File: src/rtl/frame_seq_pkg.sv
// rtl/frame_seq_pkg.sv - shared state encoding and default geometry for the frame sequencer
package frame_seq_pkg;

    localparam int IMG_WIDTH_DEF  = 64;
    localparam int IMG_HEIGHT_DEF = 32;
    localparam int TIMEOUT_DEF    = 4096;

    typedef enum logic [2:0] {
        ST_IDLE  = 3'd0,
        ST_RUN   = 3'd1,
        ST_DRAIN = 3'd2,
        ST_DONE  = 3'd3,
        ST_ERR   = 3'd4
    } state_e;

endpackage

File: src/rtl/frame_seq_if.sv
// rtl/frame_seq_if.sv - source, pipeline and sink FIFO handshake bundle
interface frame_seq_if #(
    parameter int RGB_DWIDTH = 24,
    parameter int DWIDTH     = 8
);
    logic [RGB_DWIDTH-1:0] src_din;
    logic                  src_empty;
    logic                  src_rd_en;
    logic [RGB_DWIDTH-1:0] pipe_din;
    logic                  pipe_wr_en;
    logic                  pipe_full;
    logic [DWIDTH-1:0]     pipe_dout;
    logic                  pipe_empty;
    logic                  pipe_rd_en;
    logic [DWIDTH-1:0]     sink_dout;
    logic                  sink_wr_en;
    logic                  sink_full;

    // sequencer side
    modport master (
        input  src_din, src_empty, pipe_full, pipe_dout, pipe_empty, sink_full,
        output src_rd_en, pipe_din, pipe_wr_en, pipe_rd_en, sink_dout, sink_wr_en
    );

    // FIFO / environment side
    modport slave (
        output src_din, src_empty, pipe_full, pipe_dout, pipe_empty, sink_full,
        input  src_rd_en, pipe_din, pipe_wr_en, pipe_rd_en, sink_dout, sink_wr_en
    );
endinterface

File: src/rtl/frame_seq_watchdog.sv
// rtl/frame_seq_watchdog.sv - saturating stall counter that trips when it reaches TIMEOUT
module frame_seq_watchdog #(
    parameter int TIMEOUT = 4096,
    localparam int TW     = $clog2(TIMEOUT + 1)
) (
    input  logic clock,
    input  logic reset,
    input  logic clr,
    input  logic en,
    output logic trip
);
    localparam logic [TW-1:0] LIMIT = TW'(TIMEOUT);

    logic [TW-1:0] count_q, count_d;

    // next count: clear wins, otherwise count up and hold at LIMIT
    always_comb begin
        count_d = count_q;
        if (clr) begin
            count_d = '0;
        end else if (en && (count_q != LIMIT)) begin
            count_d = count_q + 1'b1;
        end
        // trip on the cycle the count reaches LIMIT so the owner reacts on that same edge
        trip = (count_d == LIMIT);
    end

    // count register
    always_ff @(posedge clock) begin
        if (reset) begin
            count_q <= '0;
        end else begin
            count_q <= count_d;
        end
    end
endmodule

File: src/rtl/frame_sequencer.sv
// rtl/frame_sequencer.sv - frame admission/collection controller; FRAME_SEQ_PERF_EN adds frame_cycles/stall_cycles
module frame_sequencer
    import frame_seq_pkg::*;
#(
    parameter int  IMG_WIDTH  = IMG_WIDTH_DEF,
    parameter int  IMG_HEIGHT = IMG_HEIGHT_DEF,
    parameter int  RGB_DWIDTH = 24,
    parameter int  DWIDTH     = 8,
    parameter int  TIMEOUT    = TIMEOUT_DEF,
    localparam int NPIX       = IMG_WIDTH * IMG_HEIGHT,
    localparam int CW         = $clog2(NPIX + 1)
) (
    input  logic          clock,
    input  logic          reset,
    input  logic          start,
    output logic          busy,
    output logic          done,
    output logic          error,
    frame_seq_if.master   bus,
`ifdef FRAME_SEQ_PERF_EN
    output logic [31:0]   frame_cycles,
    output logic [31:0]   stall_cycles,
`endif
    output logic [CW-1:0] in_count,
    output logic [CW-1:0] out_count
);
    localparam logic [CW-1:0] NPIX_C = CW'(NPIX);

    state_e        state_q, state_d;
    logic [CW-1:0] in_count_q, in_count_d;
    logic [CW-1:0] out_count_q, out_count_d;
    logic          error_q, error_d;

    logic busy_c;
    logic launch;
    logic in_fire;
    logic out_fire;
    logic wd_en;
    logic wd_clr;
    logic wd_trip;

    // handshake qualification; start is only honoured outside RUN/DRAIN
    always_comb begin
        busy_c   = (state_q == ST_RUN) || (state_q == ST_DRAIN);
        launch   = start && !busy_c;
        in_fire  = (state_q == ST_RUN) && !bus.src_empty && !bus.pipe_full
                   && (in_count_q < NPIX_C);
        out_fire = busy_c && !bus.pipe_empty && !bus.sink_full
                   && (out_count_q < NPIX_C);
        wd_clr   = !busy_c || out_fire;
        wd_en    = busy_c && !out_fire;
    end

    frame_seq_watchdog #(
        .TIMEOUT (TIMEOUT)
    ) u_watchdog (
        .clock (clock),
        .reset (reset),
        .clr   (wd_clr),
        .en    (wd_en),
        .trip  (wd_trip)
    );

    assign bus.src_rd_en  = in_fire;
    assign bus.pipe_wr_en = in_fire;
    assign bus.pipe_din   = bus.src_din;
    assign bus.pipe_rd_en = out_fire;
    assign bus.sink_wr_en = out_fire;
    assign bus.sink_dout  = bus.pipe_dout;

    // next state and counters; completion beats a watchdog trip in the same cycle
    always_comb begin
        state_d     = state_q;
        in_count_d  = in_count_q;
        out_count_d = out_count_q;
        error_d     = error_q;
        case (state_q)
            ST_IDLE, ST_DONE, ST_ERR: begin
                if (launch) begin
                    state_d     = ST_RUN;
                    in_count_d  = '0;
                    out_count_d = '0;
                    error_d     = 1'b0;
                end else if (state_q == ST_DONE) begin
                    state_d = ST_IDLE;
                end
            end
            ST_RUN, ST_DRAIN: begin
                if (in_fire) begin
                    in_count_d = in_count_q + 1'b1;
                end
                if (out_fire) begin
                    out_count_d = out_count_q + 1'b1;
                end
                if (out_count_d == NPIX_C) begin
                    state_d = ST_DONE;
                end else if (wd_trip) begin
                    state_d = ST_ERR;
                    error_d = 1'b1;
                end else if (in_count_d == NPIX_C) begin
                    state_d = ST_DRAIN;
                end
            end
            default: begin
                state_d = ST_IDLE;
            end
        endcase
    end

    // FSM and counter registers
    always_ff @(posedge clock) begin
        if (reset) begin
            state_q     <= ST_IDLE;
            in_count_q  <= '0;
            out_count_q <= '0;
            error_q     <= 1'b0;
        end else begin
            state_q     <= state_d;
            in_count_q  <= in_count_d;
            out_count_q <= out_count_d;
            error_q     <= error_d;
        end
    end

    assign busy      = busy_c;
    assign done      = (state_q == ST_DONE);
    assign error     = error_q;
    assign in_count  = in_count_q;
    assign out_count = out_count_q;

`ifdef FRAME_SEQ_PERF_EN
    logic [31:0] run_cycles_q, run_cycles_d;
    logic [31:0] frame_cycles_q, frame_cycles_d;
    logic [31:0] stall_cycles_q, stall_cycles_d;

    // frame length is the number of RUN/DRAIN cycles, latched as DONE is entered
    always_comb begin
        run_cycles_d   = run_cycles_q;
        frame_cycles_d = frame_cycles_q;
        stall_cycles_d = stall_cycles_q;
        if (launch) begin
            run_cycles_d   = '0;
            frame_cycles_d = '0;
            stall_cycles_d = '0;
        end else if (busy_c) begin
            run_cycles_d = run_cycles_q + 32'd1;
            if (state_d == ST_DONE) begin
                frame_cycles_d = run_cycles_q + 32'd1;
            end
            if ((state_q == ST_RUN) && !bus.src_empty && bus.pipe_full
                && (in_count_q < NPIX_C)) begin
                stall_cycles_d = stall_cycles_q + 32'd1;
            end
        end
    end

    // performance counter registers
    always_ff @(posedge clock) begin
        if (reset) begin
            run_cycles_q   <= '0;
            frame_cycles_q <= '0;
            stall_cycles_q <= '0;
        end else begin
            run_cycles_q   <= run_cycles_d;
            frame_cycles_q <= frame_cycles_d;
            stall_cycles_q <= stall_cycles_d;
        end
    end

    assign frame_cycles = frame_cycles_q;
    assign stall_cycles = stall_cycles_q;
`endif
endmodule

File: src/flat_wrapper.sv
// flat-port wrapper written by rule: the top's interface ports become plain ports
module frame_sequencer_flat import frame_seq_pkg::*;
#(
    parameter int  IMG_WIDTH  = IMG_WIDTH_DEF,
    parameter int  IMG_HEIGHT = IMG_HEIGHT_DEF,
    parameter int  RGB_DWIDTH = 24,
    parameter int  DWIDTH     = 8,
    parameter int  TIMEOUT    = TIMEOUT_DEF,
    localparam int NPIX       = IMG_WIDTH * IMG_HEIGHT,
    localparam int CW         = $clog2(NPIX + 1)
)
  (clock, reset, start, busy, done, error, in_count, out_count, bus_src_din, bus_src_empty, bus_pipe_full, bus_pipe_dout, bus_pipe_empty, bus_sink_full, bus_src_rd_en, bus_pipe_din, bus_pipe_wr_en, bus_pipe_rd_en, bus_sink_dout, bus_sink_wr_en);
  frame_seq_if #(.RGB_DWIDTH(RGB_DWIDTH), .DWIDTH(DWIDTH)) bus_i ();
  input  logic clock;
  input  logic reset;
  input  logic start;
  output logic busy;
  output logic done;
  output logic error;
  output logic [CW-1:0] in_count;
  output logic [CW-1:0] out_count;
  input wire logic [$bits(bus_i.src_din)-1:0] bus_src_din;
  input wire logic [$bits(bus_i.src_empty)-1:0] bus_src_empty;
  input wire logic [$bits(bus_i.pipe_full)-1:0] bus_pipe_full;
  input wire logic [$bits(bus_i.pipe_dout)-1:0] bus_pipe_dout;
  input wire logic [$bits(bus_i.pipe_empty)-1:0] bus_pipe_empty;
  input wire logic [$bits(bus_i.sink_full)-1:0] bus_sink_full;
  output wire logic [$bits(bus_i.src_rd_en)-1:0] bus_src_rd_en;
  output wire logic [$bits(bus_i.pipe_din)-1:0] bus_pipe_din;
  output wire logic [$bits(bus_i.pipe_wr_en)-1:0] bus_pipe_wr_en;
  output wire logic [$bits(bus_i.pipe_rd_en)-1:0] bus_pipe_rd_en;
  output wire logic [$bits(bus_i.sink_dout)-1:0] bus_sink_dout;
  output wire logic [$bits(bus_i.sink_wr_en)-1:0] bus_sink_wr_en;
  assign bus_i.src_din = bus_src_din;
  assign bus_i.src_empty = bus_src_empty;
  assign bus_i.pipe_full = bus_pipe_full;
  assign bus_i.pipe_dout = bus_pipe_dout;
  assign bus_i.pipe_empty = bus_pipe_empty;
  assign bus_i.sink_full = bus_sink_full;
  assign bus_src_rd_en = bus_i.src_rd_en;
  assign bus_pipe_din = bus_i.pipe_din;
  assign bus_pipe_wr_en = bus_i.pipe_wr_en;
  assign bus_pipe_rd_en = bus_i.pipe_rd_en;
  assign bus_sink_dout = bus_i.sink_dout;
  assign bus_sink_wr_en = bus_i.sink_wr_en;
  frame_sequencer #(.IMG_WIDTH(IMG_WIDTH), .IMG_HEIGHT(IMG_HEIGHT), .RGB_DWIDTH(RGB_DWIDTH), .DWIDTH(DWIDTH), .TIMEOUT(TIMEOUT)) u_core (.clock(clock), .reset(reset), .start(start), .busy(busy), .done(done), .error(error), .bus(bus_i), .in_count(in_count), .out_count(out_count));
endmodule
File: config.mk
export PLATFORM = ihp-sg13g2
export DESIGN_NAME = frame_sequencer_flat
export DESIGN_NICKNAME = d
export VERILOG_FILES = /design/src/rtl/frame_seq_pkg.sv /design/src/rtl/frame_seq_if.sv /design/src/rtl/frame_seq_watchdog.sv /design/src/rtl/frame_sequencer.sv /design/src/flat_wrapper.sv
export SDC_FILE = /design/constraint.sdc
export NUM_CORES = 1
export LEC_CHECK = 0
export BUFFER_PORTS_ARGS = -buffer_cell sg13g2_buf_2
export CAP_MARGIN = 40
export CORE_MARGIN = 22
export CORE_UTILIZATION = 45
export DETAILED_ROUTE_END_ITERATION = 7
export GPL_TIMING_DRIVEN = 0
export PLACE_DENSITY_LB_ADDON = 0.2
export RECOVER_POWER = 50
export SETUP_SLACK_MARGIN = 0.1
export SYNTH_ARGS = -nofsm -noshare
export SYNTH_HDL_FRONTEND = slang
export SYNTH_SLANG_ARGS = --single-unit
export TNS_END_PERCENT = 30
File: constraint.sdc
create_clock -name clock -period 1.63 [get_ports clock]
set_input_delay 0.0815 -clock clock [delete_from_list [all_inputs] [get_ports clock]]
set_output_delay 0.0815 -clock clock [all_outputs]
set_load 0.05 [all_outputs]
==> results of run 1 <==
## power by group
part | internal [mW] | total (mW) | switching (mW)
Sequential | 1.41 | 1.45 | 0.0368
Combinational | 0.250 | 0.827 | 0.576
Clock | 0.216 | 0.454 | 0.238
## cell type report
class	count	share of cell area
Tie cell	41	0.05489
Inverter	13	0.01339
Clock buffer	9	0.02410
Timing Repair Buffer	79	0.1118
Multi-Input combinational cell	199	0.3628
Buffer	41	0.05556
Sequential cell	41	0.3705
Clock inverter	7	0.007028
## what timing repair did
| action | 4_1_cts | 5_1_grt |
|---|---|---|
| resized for setup | 1 | 3 |
| setup buffers | 2 | 0 |
| setup endpoints to repair | 8 | 18 |
| pin swaps | 1 | 0 |
## worst max-delay path by stage
stage          slack (ps)           startpoint                       endpoint
2_1_floorplan         190  u_core.in_count[11]             u_core.in_count[1]
3_3_place_gp          200    u_core.state_q[1]             u_core.in_count[7]
3_5_place_dp          -90    u_core.state_q[0]             u_core.in_count[9]
4_1_cts               120    u_core.state_q[0]  u_core.u_watchdog.count_q[11]
5_1_grt               110    u_core.state_q[0]  u_core.u_watchdog.count_q[11]
6_report              170    u_core.state_q[1]              u_core.state_q[1]
## logic make-up after synthesis
| family | count (synthesis) | share of synthesized area |
|---|---|---|
| AO/OA/AOI/OAI | 49 | 0.1057 |
| other | 1 | 0.001672 |
| flip-flops | 41 | 0.4628 |
| multiplexers | 2 | 0.008361 |
| AND/OR/NAND/NOR | 134 | 0.2885 |
| XOR/XNOR | 14 | 0.04682 |
| buffers and inverters | 54 | 0.08612 |
## Yosys cell counts, drive strengths merged
master / count
a21o: 1
a21oi: 23
a221oi: 1
a22oi: 3
and2: 7
and3: 3
and4: 6
buf: 41
dfrbpq: 41
inv: 13
mux2: 2
nand2: 12
nand2b: 8
nand3: 18
nand3b: 3
nand4: 8
nor2: 39
nor2b: 2
nor3: 14
nor4: 9
o21ai: 21
or2: 2
or4: 3
tiehi: 1
xnor2: 7
xor2: 7
## per-layer routing
layer / vias up / track usage / routed length [um]
Metal1: 1246 / - / -
Metal2: 1017 / 0.1903 / 5742
Metal3: 59 / 0.09830 / 4358
Metal4: 0 / 0 / 301
Metal5: - / 0 / 0
## sequential cells by signal, summed over array words and instances (netlist names)
signal                     count
u_core.error                   1
u_core.u_watchdog.count_q     13
u_core.in_count               12
u_core.state_q                 3
u_core.out_count              12
## stage by stage
stage	instance area (um2)	TNS (ps)	worst slack (ps)	power [mW]
finish	5421	0	169.0	2.726
global route	5421	0	109.8	2.854
CTS	5505	0	120.4	2.745
detailed placement	5316	-618.1	-91.98	2.265
global placement	5251	0	197.7	2.210
floorplan	4634	0	189.7	2.004
==> flow_summary.toml, run 1 <==
[drt]
drt_iter0_drc = 217
via_count = 2322
post-route-drc-count = 0
ant_nets = 0
viasPerCell = 5.400
wl_um = 10400
first_pass_iters = 4
routedWlPerCell_um = 24.19

[power]
leakage_nw = 248.6
ir_worst_vdd_v = 0.003971
power_density_mw_per_mm2 = 502.9

[sta]
final.min_clock_period_ps = 1461
fin_hold_ws_ps = 17.11
slew_headroom = 0.8731
skew_ps = 6.152
worst_slew_pin_slew_ps = 318.1
setup_viol = 0
fmax_mhz = 684.5
grt_setup_unrepaired = "no"
drv_fanout = 0
hold_viol = 0
drv_slew = 0
finalCritPeriodShare = 0.8963

[worst_setup_path]
r2r_cells = 6
crit_chain = "or4_1 > nor4_2 > nor2b_2 > a221oi_1 > nand3b_1 > nand3_1"
path_buf_inv = 0
critPathLaunchType = "flop"
ff2ff_setup_slack_ps = 170
critical_path.slowest_cell = "or4_1"
rr_startpoint = "u_core.state_q[1]"
cp_num_cells = 6
critPathMaxStageDelay_ps = 270
required_ps = 1740
cp-end-kind = "flop"
r2r_end = "u_core.state_q[1]"
cp_max_fo = 6
crit_type = "flop to flop"
worstPathArrival_ps = 1570
crit_family = "simple AND/OR/NAND/NOR gates"

[global_routing]
grt_pass1_vias = 2205
antenna_found_initial = 0
grt_start_max_net_pins = 9
grt_pass1_wl_um = 15130
grt_usage = 0.06924
overflow = 0

[clocking]
cts_buffer_depth = 2
cts_buffers = 9
cts_root_buf = "buf_4"
insertion_delay_ps = 230
cts_num_sinks = 41
h-tree-depth = 3
cts_hold_buffers = 0
clk_pin_slew_worst_paths_ps = 50
cts_tree = "built"

[worst_hold_path]
min_path_cells = 2
hold_path.class = "primary input to flop"
holdPathEnd = "u_core.out_count[7]"
hp-start = "reset"

[place]
port_buffers = 68
dpl.hpwl_um = 8593
place_inst = 412
gp_congestion = 0.5646

[die]
die-area_mm2 = 0.02022
die_h_um = 142.2
rows = 25
well_tap_count = 0
coreArea_mm2 = 0.009253
start_util = 0.4690
io_pins = 102
die_w_um = 142.2

[synthesis]
yosysSeqAreaShare = 0.4628
syn_inst = 295
syn_area_mm2 = 0.004340
netlist.area_leader.share = 0.4628
yosysWarnings = 1
syn_avg_cell_area_um2 = 14.71
synth_area_leaders = "dfrbpq_1, buf_1, nor2_1, a21oi_1, o21ai_1"
synth-seq-cells = 41
synth_largest_area_cell = "dfrbpq_1"
ys_types = 31

[layout]
syn_to_final_growth_pct = 24.92
multi_input_area_mm2 = 0.001967
fill_cells = 570
drive_gt1_frac = 0.08605
final-instance-count-excl-fill = 430
final_cell_mix = "buf_1, dfrbpq_1, tiehi"
mostFrequentLayoutCell = "buf_1"
antenna_cells = 0
final_core_util = 0.5859
layout.nets = 464
seq_area_mm2 = 0.002009

[flow_run]
drv_cap = 0

[run_status]
status = "finished clean"
Power figures use the tool's default switching activity.
==> run 2, diff against run 1 <==
--- a/config.mk
+++ b/config.mk
@@ -7,8 +7,8 @@
 export LEC_CHECK = 0
 export BUFFER_PORTS_ARGS = -buffer_cell sg13g2_buf_2
 export CAP_MARGIN = 40
-export CORE_MARGIN = 22
 export CORE_UTILIZATION = 45
+export CTS_CLUSTER_SIZE = 6
 export DETAILED_ROUTE_END_ITERATION = 7
 export GPL_TIMING_DRIVEN = 0
 export PLACE_DENSITY_LB_ADDON = 0.2
==> constraint.sdc (replaced) <==
create_clock -name clock -period 1.4 [get_ports clock]
set_input_delay 0.07 -clock clock [delete_from_list [all_inputs] [get_ports clock]]
set_output_delay 0.07 -clock clock [all_outputs]
set_load 0.05 [all_outputs]
==> run 2 against run 1 <==
Against the previous run:
- sequential power up 17%
- sequential cell count unchanged
- design area up 3.7%
- clock skew about the same
- critical endpoint is now u_core.out_count[7]
- largest power group unchanged
==> flow_summary.toml, run 2 (same netlist as run 1, synthesis figures left out) <==
[clocking]
insertion_delay_ps = 230
cts_buffers = 9
h-tree-depth = 3
cts_root_buf = "buf_4"
cts_buffer_depth = 2
cts_tree = "built"
clk_pin_slew_worst_paths_ps = 50
cts_num_sinks = 41

[power]
power.total_mw = 3.301
ir_worst_vdd_v = 0.004955
leakage_nw = 243.6
power_density_mw_per_mm2 = 587.1

[worst_setup_path]
critPathMostFrequentCell = "nor3_1"
r2r_end = "u_core.out_count[7]"
crit_start = "u_core.state_q[1]"
path_buf_inv = 2
critPathLaunchType = "flop"
cp_max_fo = 6
critPathMaxStageDelay_ps = 220
required_ps = 1520
rr_startpoint = "u_core.state_q[1]"
crit_chain = "buf_1 > xnor2_1 > buf_4 > nor4_2 > and3_1 > a21oi_1 > nor3_1 > nor3_1"
ff2ff_setup_slack_ps = 80
crit_type = "flop to flop"
cp_num_cells = 8
cp-end-kind = "flop"
critical_path.slowest_cell = "dfrbpq_2"
crit_path_end = "u_core.out_count[7]"
r2r_cells = 8
crit_family = "simple AND/OR/NAND/NOR gates"
worstPathArrival_ps = 1440

[layout]
largest_register_ffs = 13
multi_input_area_mm2 = 0.001999
postLayoutCellArea_mm2 = 0.005623
seq_area_mm2 = 0.002029
final_cell_mix = "buf_1, tiehi, nor2_1"
mostFrequentLayoutCell = "buf_1"
drive_gt1_frac = 0.1374
layout.nets = 478
antenna_cells = 0
syn_to_final_growth_pct = 29.56
fill_cells = 546
largest-register = "u_core.u_watchdog.count_q"

[run_status]
status = "finished clean"

[drt]
ant_nets = 0
wl_um = 10300
routedWlPerCell_um = 23.20
drt_iter0_drc = 184
post-route-drc-count = 0
first_pass_iters = 4
viasPerCell = 5.207
via_count = 2312

[die]
io_pins = 102
well_tap_count = 0
die_w_um = 133.2
rows = 25
die-area_mm2 = 0.01774
start_util = 0.4690
die_h_um = 133.2
coreArea_mm2 = 0.009253

[global_routing]
grt_start_max_net_pins = 9
grt_usage = 0.07874
antenna_found_initial = 0
grt_pass1_vias = 2263
grt_pass1_wl_um = 15320
overflow = 0

[sta]
worst_slew_pin_slew_ps = 234.1
drv_slew = 0
slew_headroom = 0.9066
setup_viol = 0
skew_ps = 6.216
fin_hold_ws_ps = 85.25
fin_tns_setup_ps = 0
hold_viol = 0
fmax_mhz = 756.1
drv_fanout = 0
grt_setup_unrepaired = "yes"
final.min_clock_period_ps = 1323
finalCritPeriodShare = 0.9447
layout_setup_ws_ps = 77.37

[place]
place_area_mm2 = 0.005323
port_buffers = 68
gp_congestion = 0.5361
dpl.hpwl_um = 8018
dp_worst_setup_slack_ps = -329.5

[flow_run]
drv_cap = 0

[worst_hold_path]
hold_path.class = "primary input to flop"
-- run 2: cell count changes in the layout (fill, tap and decap cells not counted), moves of 2 or more --
cell and delta:
buf_4 +5, nor3_2 +2, buf_1 +7, dfrbpq_2 +11
dfrbpq_1 -11, nor3_1 -2, and4_1 -2, and4_2 +2
-- run 2: area by class of cell --
cell class,instances,area share
buffer,41,0.05357
clock buffer,9,0.02323
clock inverter,7,0.006776
inverter,13,0.01291
multi-input combinational,199,0.3556
sequential,41,0.3608
tie,41,0.05292
timing repair buffer,93,0.1342
-- run 2: layer usage --
| layer | routed length [um] | global-route usage |
|---|---|---|
| Metal4 | 619 | 0.005032 |
| Metal2 | 5374 | 0.2021 |
| Metal3 | 4309 | 0.1185 |
| Metal5 | 0 | 0 |
-- run 2: worst min-delay path by stage --
stage,slack (ps),start,endpoint,depth (start not counted)
floorplan,210,start,u_core.state_q[2],3
global placement,300,start,u_core.state_q[2],4
CTS,7,reset,u_core.out_count[7],2
detailed placement,260,reset,u_core.out_count[7],2
global route,60,start,u_core.state_q[2],4
finish,90,start,u_core.state_q[2],4
-- run 2: worst min-delay path: stages --
cell	delay [ps]
buf_2	70
inv_1	30
nand3_1	40
a21oi_1	50
-- run 2: power breakdown --
part / internal [mW] / switching (mW)
Sequential: 1.65 / 0.0422
Combinational: 0.369 / 0.705
Clock: 0.251 / 0.286
-- run 2: what timing repair did --
item / 4_1_cts / 5_1_grt
hold buffers: 0 / 1
setup buffers: 6 / 9
resized for setup: 9 / 18
endpoints found under the hold margin: 0 / 1
pin swaps: 2 / 7
setup endpoints to repair: 36 / 33
-- run 2: per-stage QoR --
step / utilization / cells
floorplan: - / 335
global route: 0.6076 / 444
CTS: 0.6018 / 434
finish: 0.6076 / 444
global placement: 0.5682 / 403
detailed placement: 0.5753 / 412
==> run 3, diff against run 2 <==
==> constraint.sdc (replaced) <==
create_clock -name clock -period 1.4 [get_ports clock]
set_input_delay 0.14 -clock clock [delete_from_list [all_inputs] [get_ports clock]]
set_output_delay 0.14 -clock clock [all_outputs]
set_load 0.05 [all_outputs]
==> run 3 against run 2 <==
Against the previous run:
- count of clock-buffer cells in the layout is the same
- design area grew 0.16%
- die area is the same
- register-to-register slack is essentially flat
- final cell count grew 0.45%
- non-clock buffer count grew 2
- first-iteration DRC count grew 4.3%
- worst setup slack gained 8.4 ps
- total power grew 1.2%
- clock power grew 1%
- critical path type unchanged
- largest cell class unchanged
==> flow_summary.toml, run 3 (same netlist as run 1, synthesis figures left out) <==
[run_status]
status = "finished clean"

[drt]
first_pass_iters = 4
post-route-drc-count = 0
via_count = 2349
ant_nets = 0
metal2_length_um = 5611
wl_metal4_um = 432
metal3_length_um = 4409
drt_iter0_drc = 192
routedWlPerCell_um = 23.44
viasPerCell = 5.267
highest_layer = "Metal4"
wl_um = 10450

[worst_setup_path]
required_ps = 1520
cp_max_fo = 6
path_buf_inv = 2
critical_path.slowest_cell = "dfrbpq_2"
crit_chain = "buf_1 > xnor2_1 > buf_4 > nor4_2 > and3_1 > a21oi_1 > nor3_1 > nor3_1"
critPathMostFrequentCell = "nor3_1"
critPathLaunchType = "flop"
crit_type = "flop to flop"
cp-end-kind = "flop"
worstPathArrival_ps = 1430
crit_family = "simple AND/OR/NAND/NOR gates"
critPathMaxStageDelay_ps = 220

[layout]
fill_cells = 548
final-instance-count-excl-fill = 446
antenna_cells = 0
final_cell_mix = "buf_1, tiehi, nor2_1"
syn_to_final_growth_pct = 29.77
largest_register_ffs = 13
drive_gt1_frac = 0.1345
mostFrequentLayoutCell = "buf_1"
largest-register = "u_core.u_watchdog.count_q"
layout.nets = 480
postLayoutCellArea_mm2 = 0.005632
final_core_util = 0.6086

[global_routing]
grt_usage = 0.07874
grt_pass1_wl_um = 15320
grt_pass1_vias = 2263
grt_start_max_net_pins = 9
antenna_found_initial = 0
overflow = 0

[sta]
worst_slew_pin_slew_ps = 252.7
drv_fanout = 0
setup_viol = 0
slew_headroom = 0.8992
fmax_mhz = 760.9
grt_setup_unrepaired = "yes"
fin_tns_setup_ps = 0
skew_ps = 7.464
finalCritPeriodShare = 0.9387
drv_slew = 0
hold_viol = 0
final.min_clock_period_ps = 1314

[clocking]
cts_buffer_depth = 2
cts_root_buf = "buf_4"
cts_num_sinks = 41
insertion_delay_ps = 240
clk_pin_slew_worst_paths_ps = 50
cts_buffers = 9
cts_tree = "built"
h-tree-depth = 3
cts_hold_buffers = 0

[power]
power.switching_mw = 1.052
ir_worst_vdd_v = 0.003667
power_density_mw_per_mm2 = 593.2
p_int_mw = 2.289
seq_power_share = 0.506
power.total_mw = 3.341
swShare = 0.3149
comb_power_share = 0.332
pwr-share-clk = 0.163
leakage_nw = 242.8

[place]
gp_congestion = 0.5361
port_buffers = 68
place_area_mm2 = 0.005323
place_inst = 412
dpl.hpwl_um = 8018

[die]
die_w_um = 133.2
coreArea_mm2 = 0.009253
io_pins = 102
die_h_um = 133.2
rows = 25
start_util = 0.4690
well_tap_count = 0
die-area_mm2 = 0.01774

[worst_hold_path]
hold_path.class = "primary input to flop"

[flow_run]
drv_cap = 0
-- run 3: changes by cell type in the layout (fill, tap and decap cells not counted), sizes merged --
cell         delta
buf             +3
dlygate4sd3     -1
-- run 3: layer usage --
layer   vias up  track usage
Metal3       60       0.1185
Metal5        -            0
Metal2     1011       0.2021
Metal4        0     0.005032
Metal1     1278            -
-- run 3: worst register-to-register path, stage delays in order, from the launching register on --
cell	delay (ps)
dfrbpq_2	220
buf_1	90
xnor2_1	120
buf_4	110
nor4_2	210
and3_1	210
a21oi_1	80
nor3_1	100
nor3_1	60
-- run 3: area by class of cell --
class / count / area, um2 / area share
Buffer: 41 / 301.2 / 0.05348
Clock buffer: 9 / 130.6 / 0.02320
Clock inverter: 7 / 38.10 / 0.006765
Inverter: 13 / 72.58 / 0.01289
Multi-Input combinational cell: 199 / 1999 / 0.3550
Sequential cell: 41 / 2023 / 0.3592
Tie cell: 41 / 297.6 / 0.05284
Timing Repair Buffer: 95 / 769.3 / 0.1366
-- run 3: worst paths after layout --
path	cells past startpoint	start	endpoint	slack [ps]
min reg2reg	1	u_core.u_watchdog.count_q[0]	u_core.u_watchdog.count_q[0]	300
min	2	reset	u_core.out_count[7]	90
max	8	u_core.state_q[1]	u_core.out_count[7]	90
max reg2reg	8	u_core.state_q[1]	u_core.out_count[7]	90
-- run 3: metrics by stage --
step | hold WS, ps | worst slack, ps
floorplan | 278.8 | 56.67
global placement | 308.5 | -24.25
detailed placement | 309.2 | -329.5
CTS | 76.93 | 64.43
global route | 63.10 | -1.402
finish | 89.08 | 85.82
-- run 3: repair_timing --
item	CTS	global route
setup buffers	6	12
gates resized for setup	9	18
setup endpoints to repair	36	35
pin swaps	2	8
-- run 3: power groups by stage --
| stage | clock, mW | combinational [mW] | sequential [mW] |
|---|---|---|---|
| finish | 0.544 | 1.11 | 1.69 |
| global route | 0.606 | 1.20 | 1.69 |
| CTS | 0.554 | 1.02 | 1.69 |
| detailed placement | 0 | 0.930 | 1.70 |
| global placement | 0 | 0.875 | 1.70 |
| floorplan | 0 | 0.626 | 1.71 |
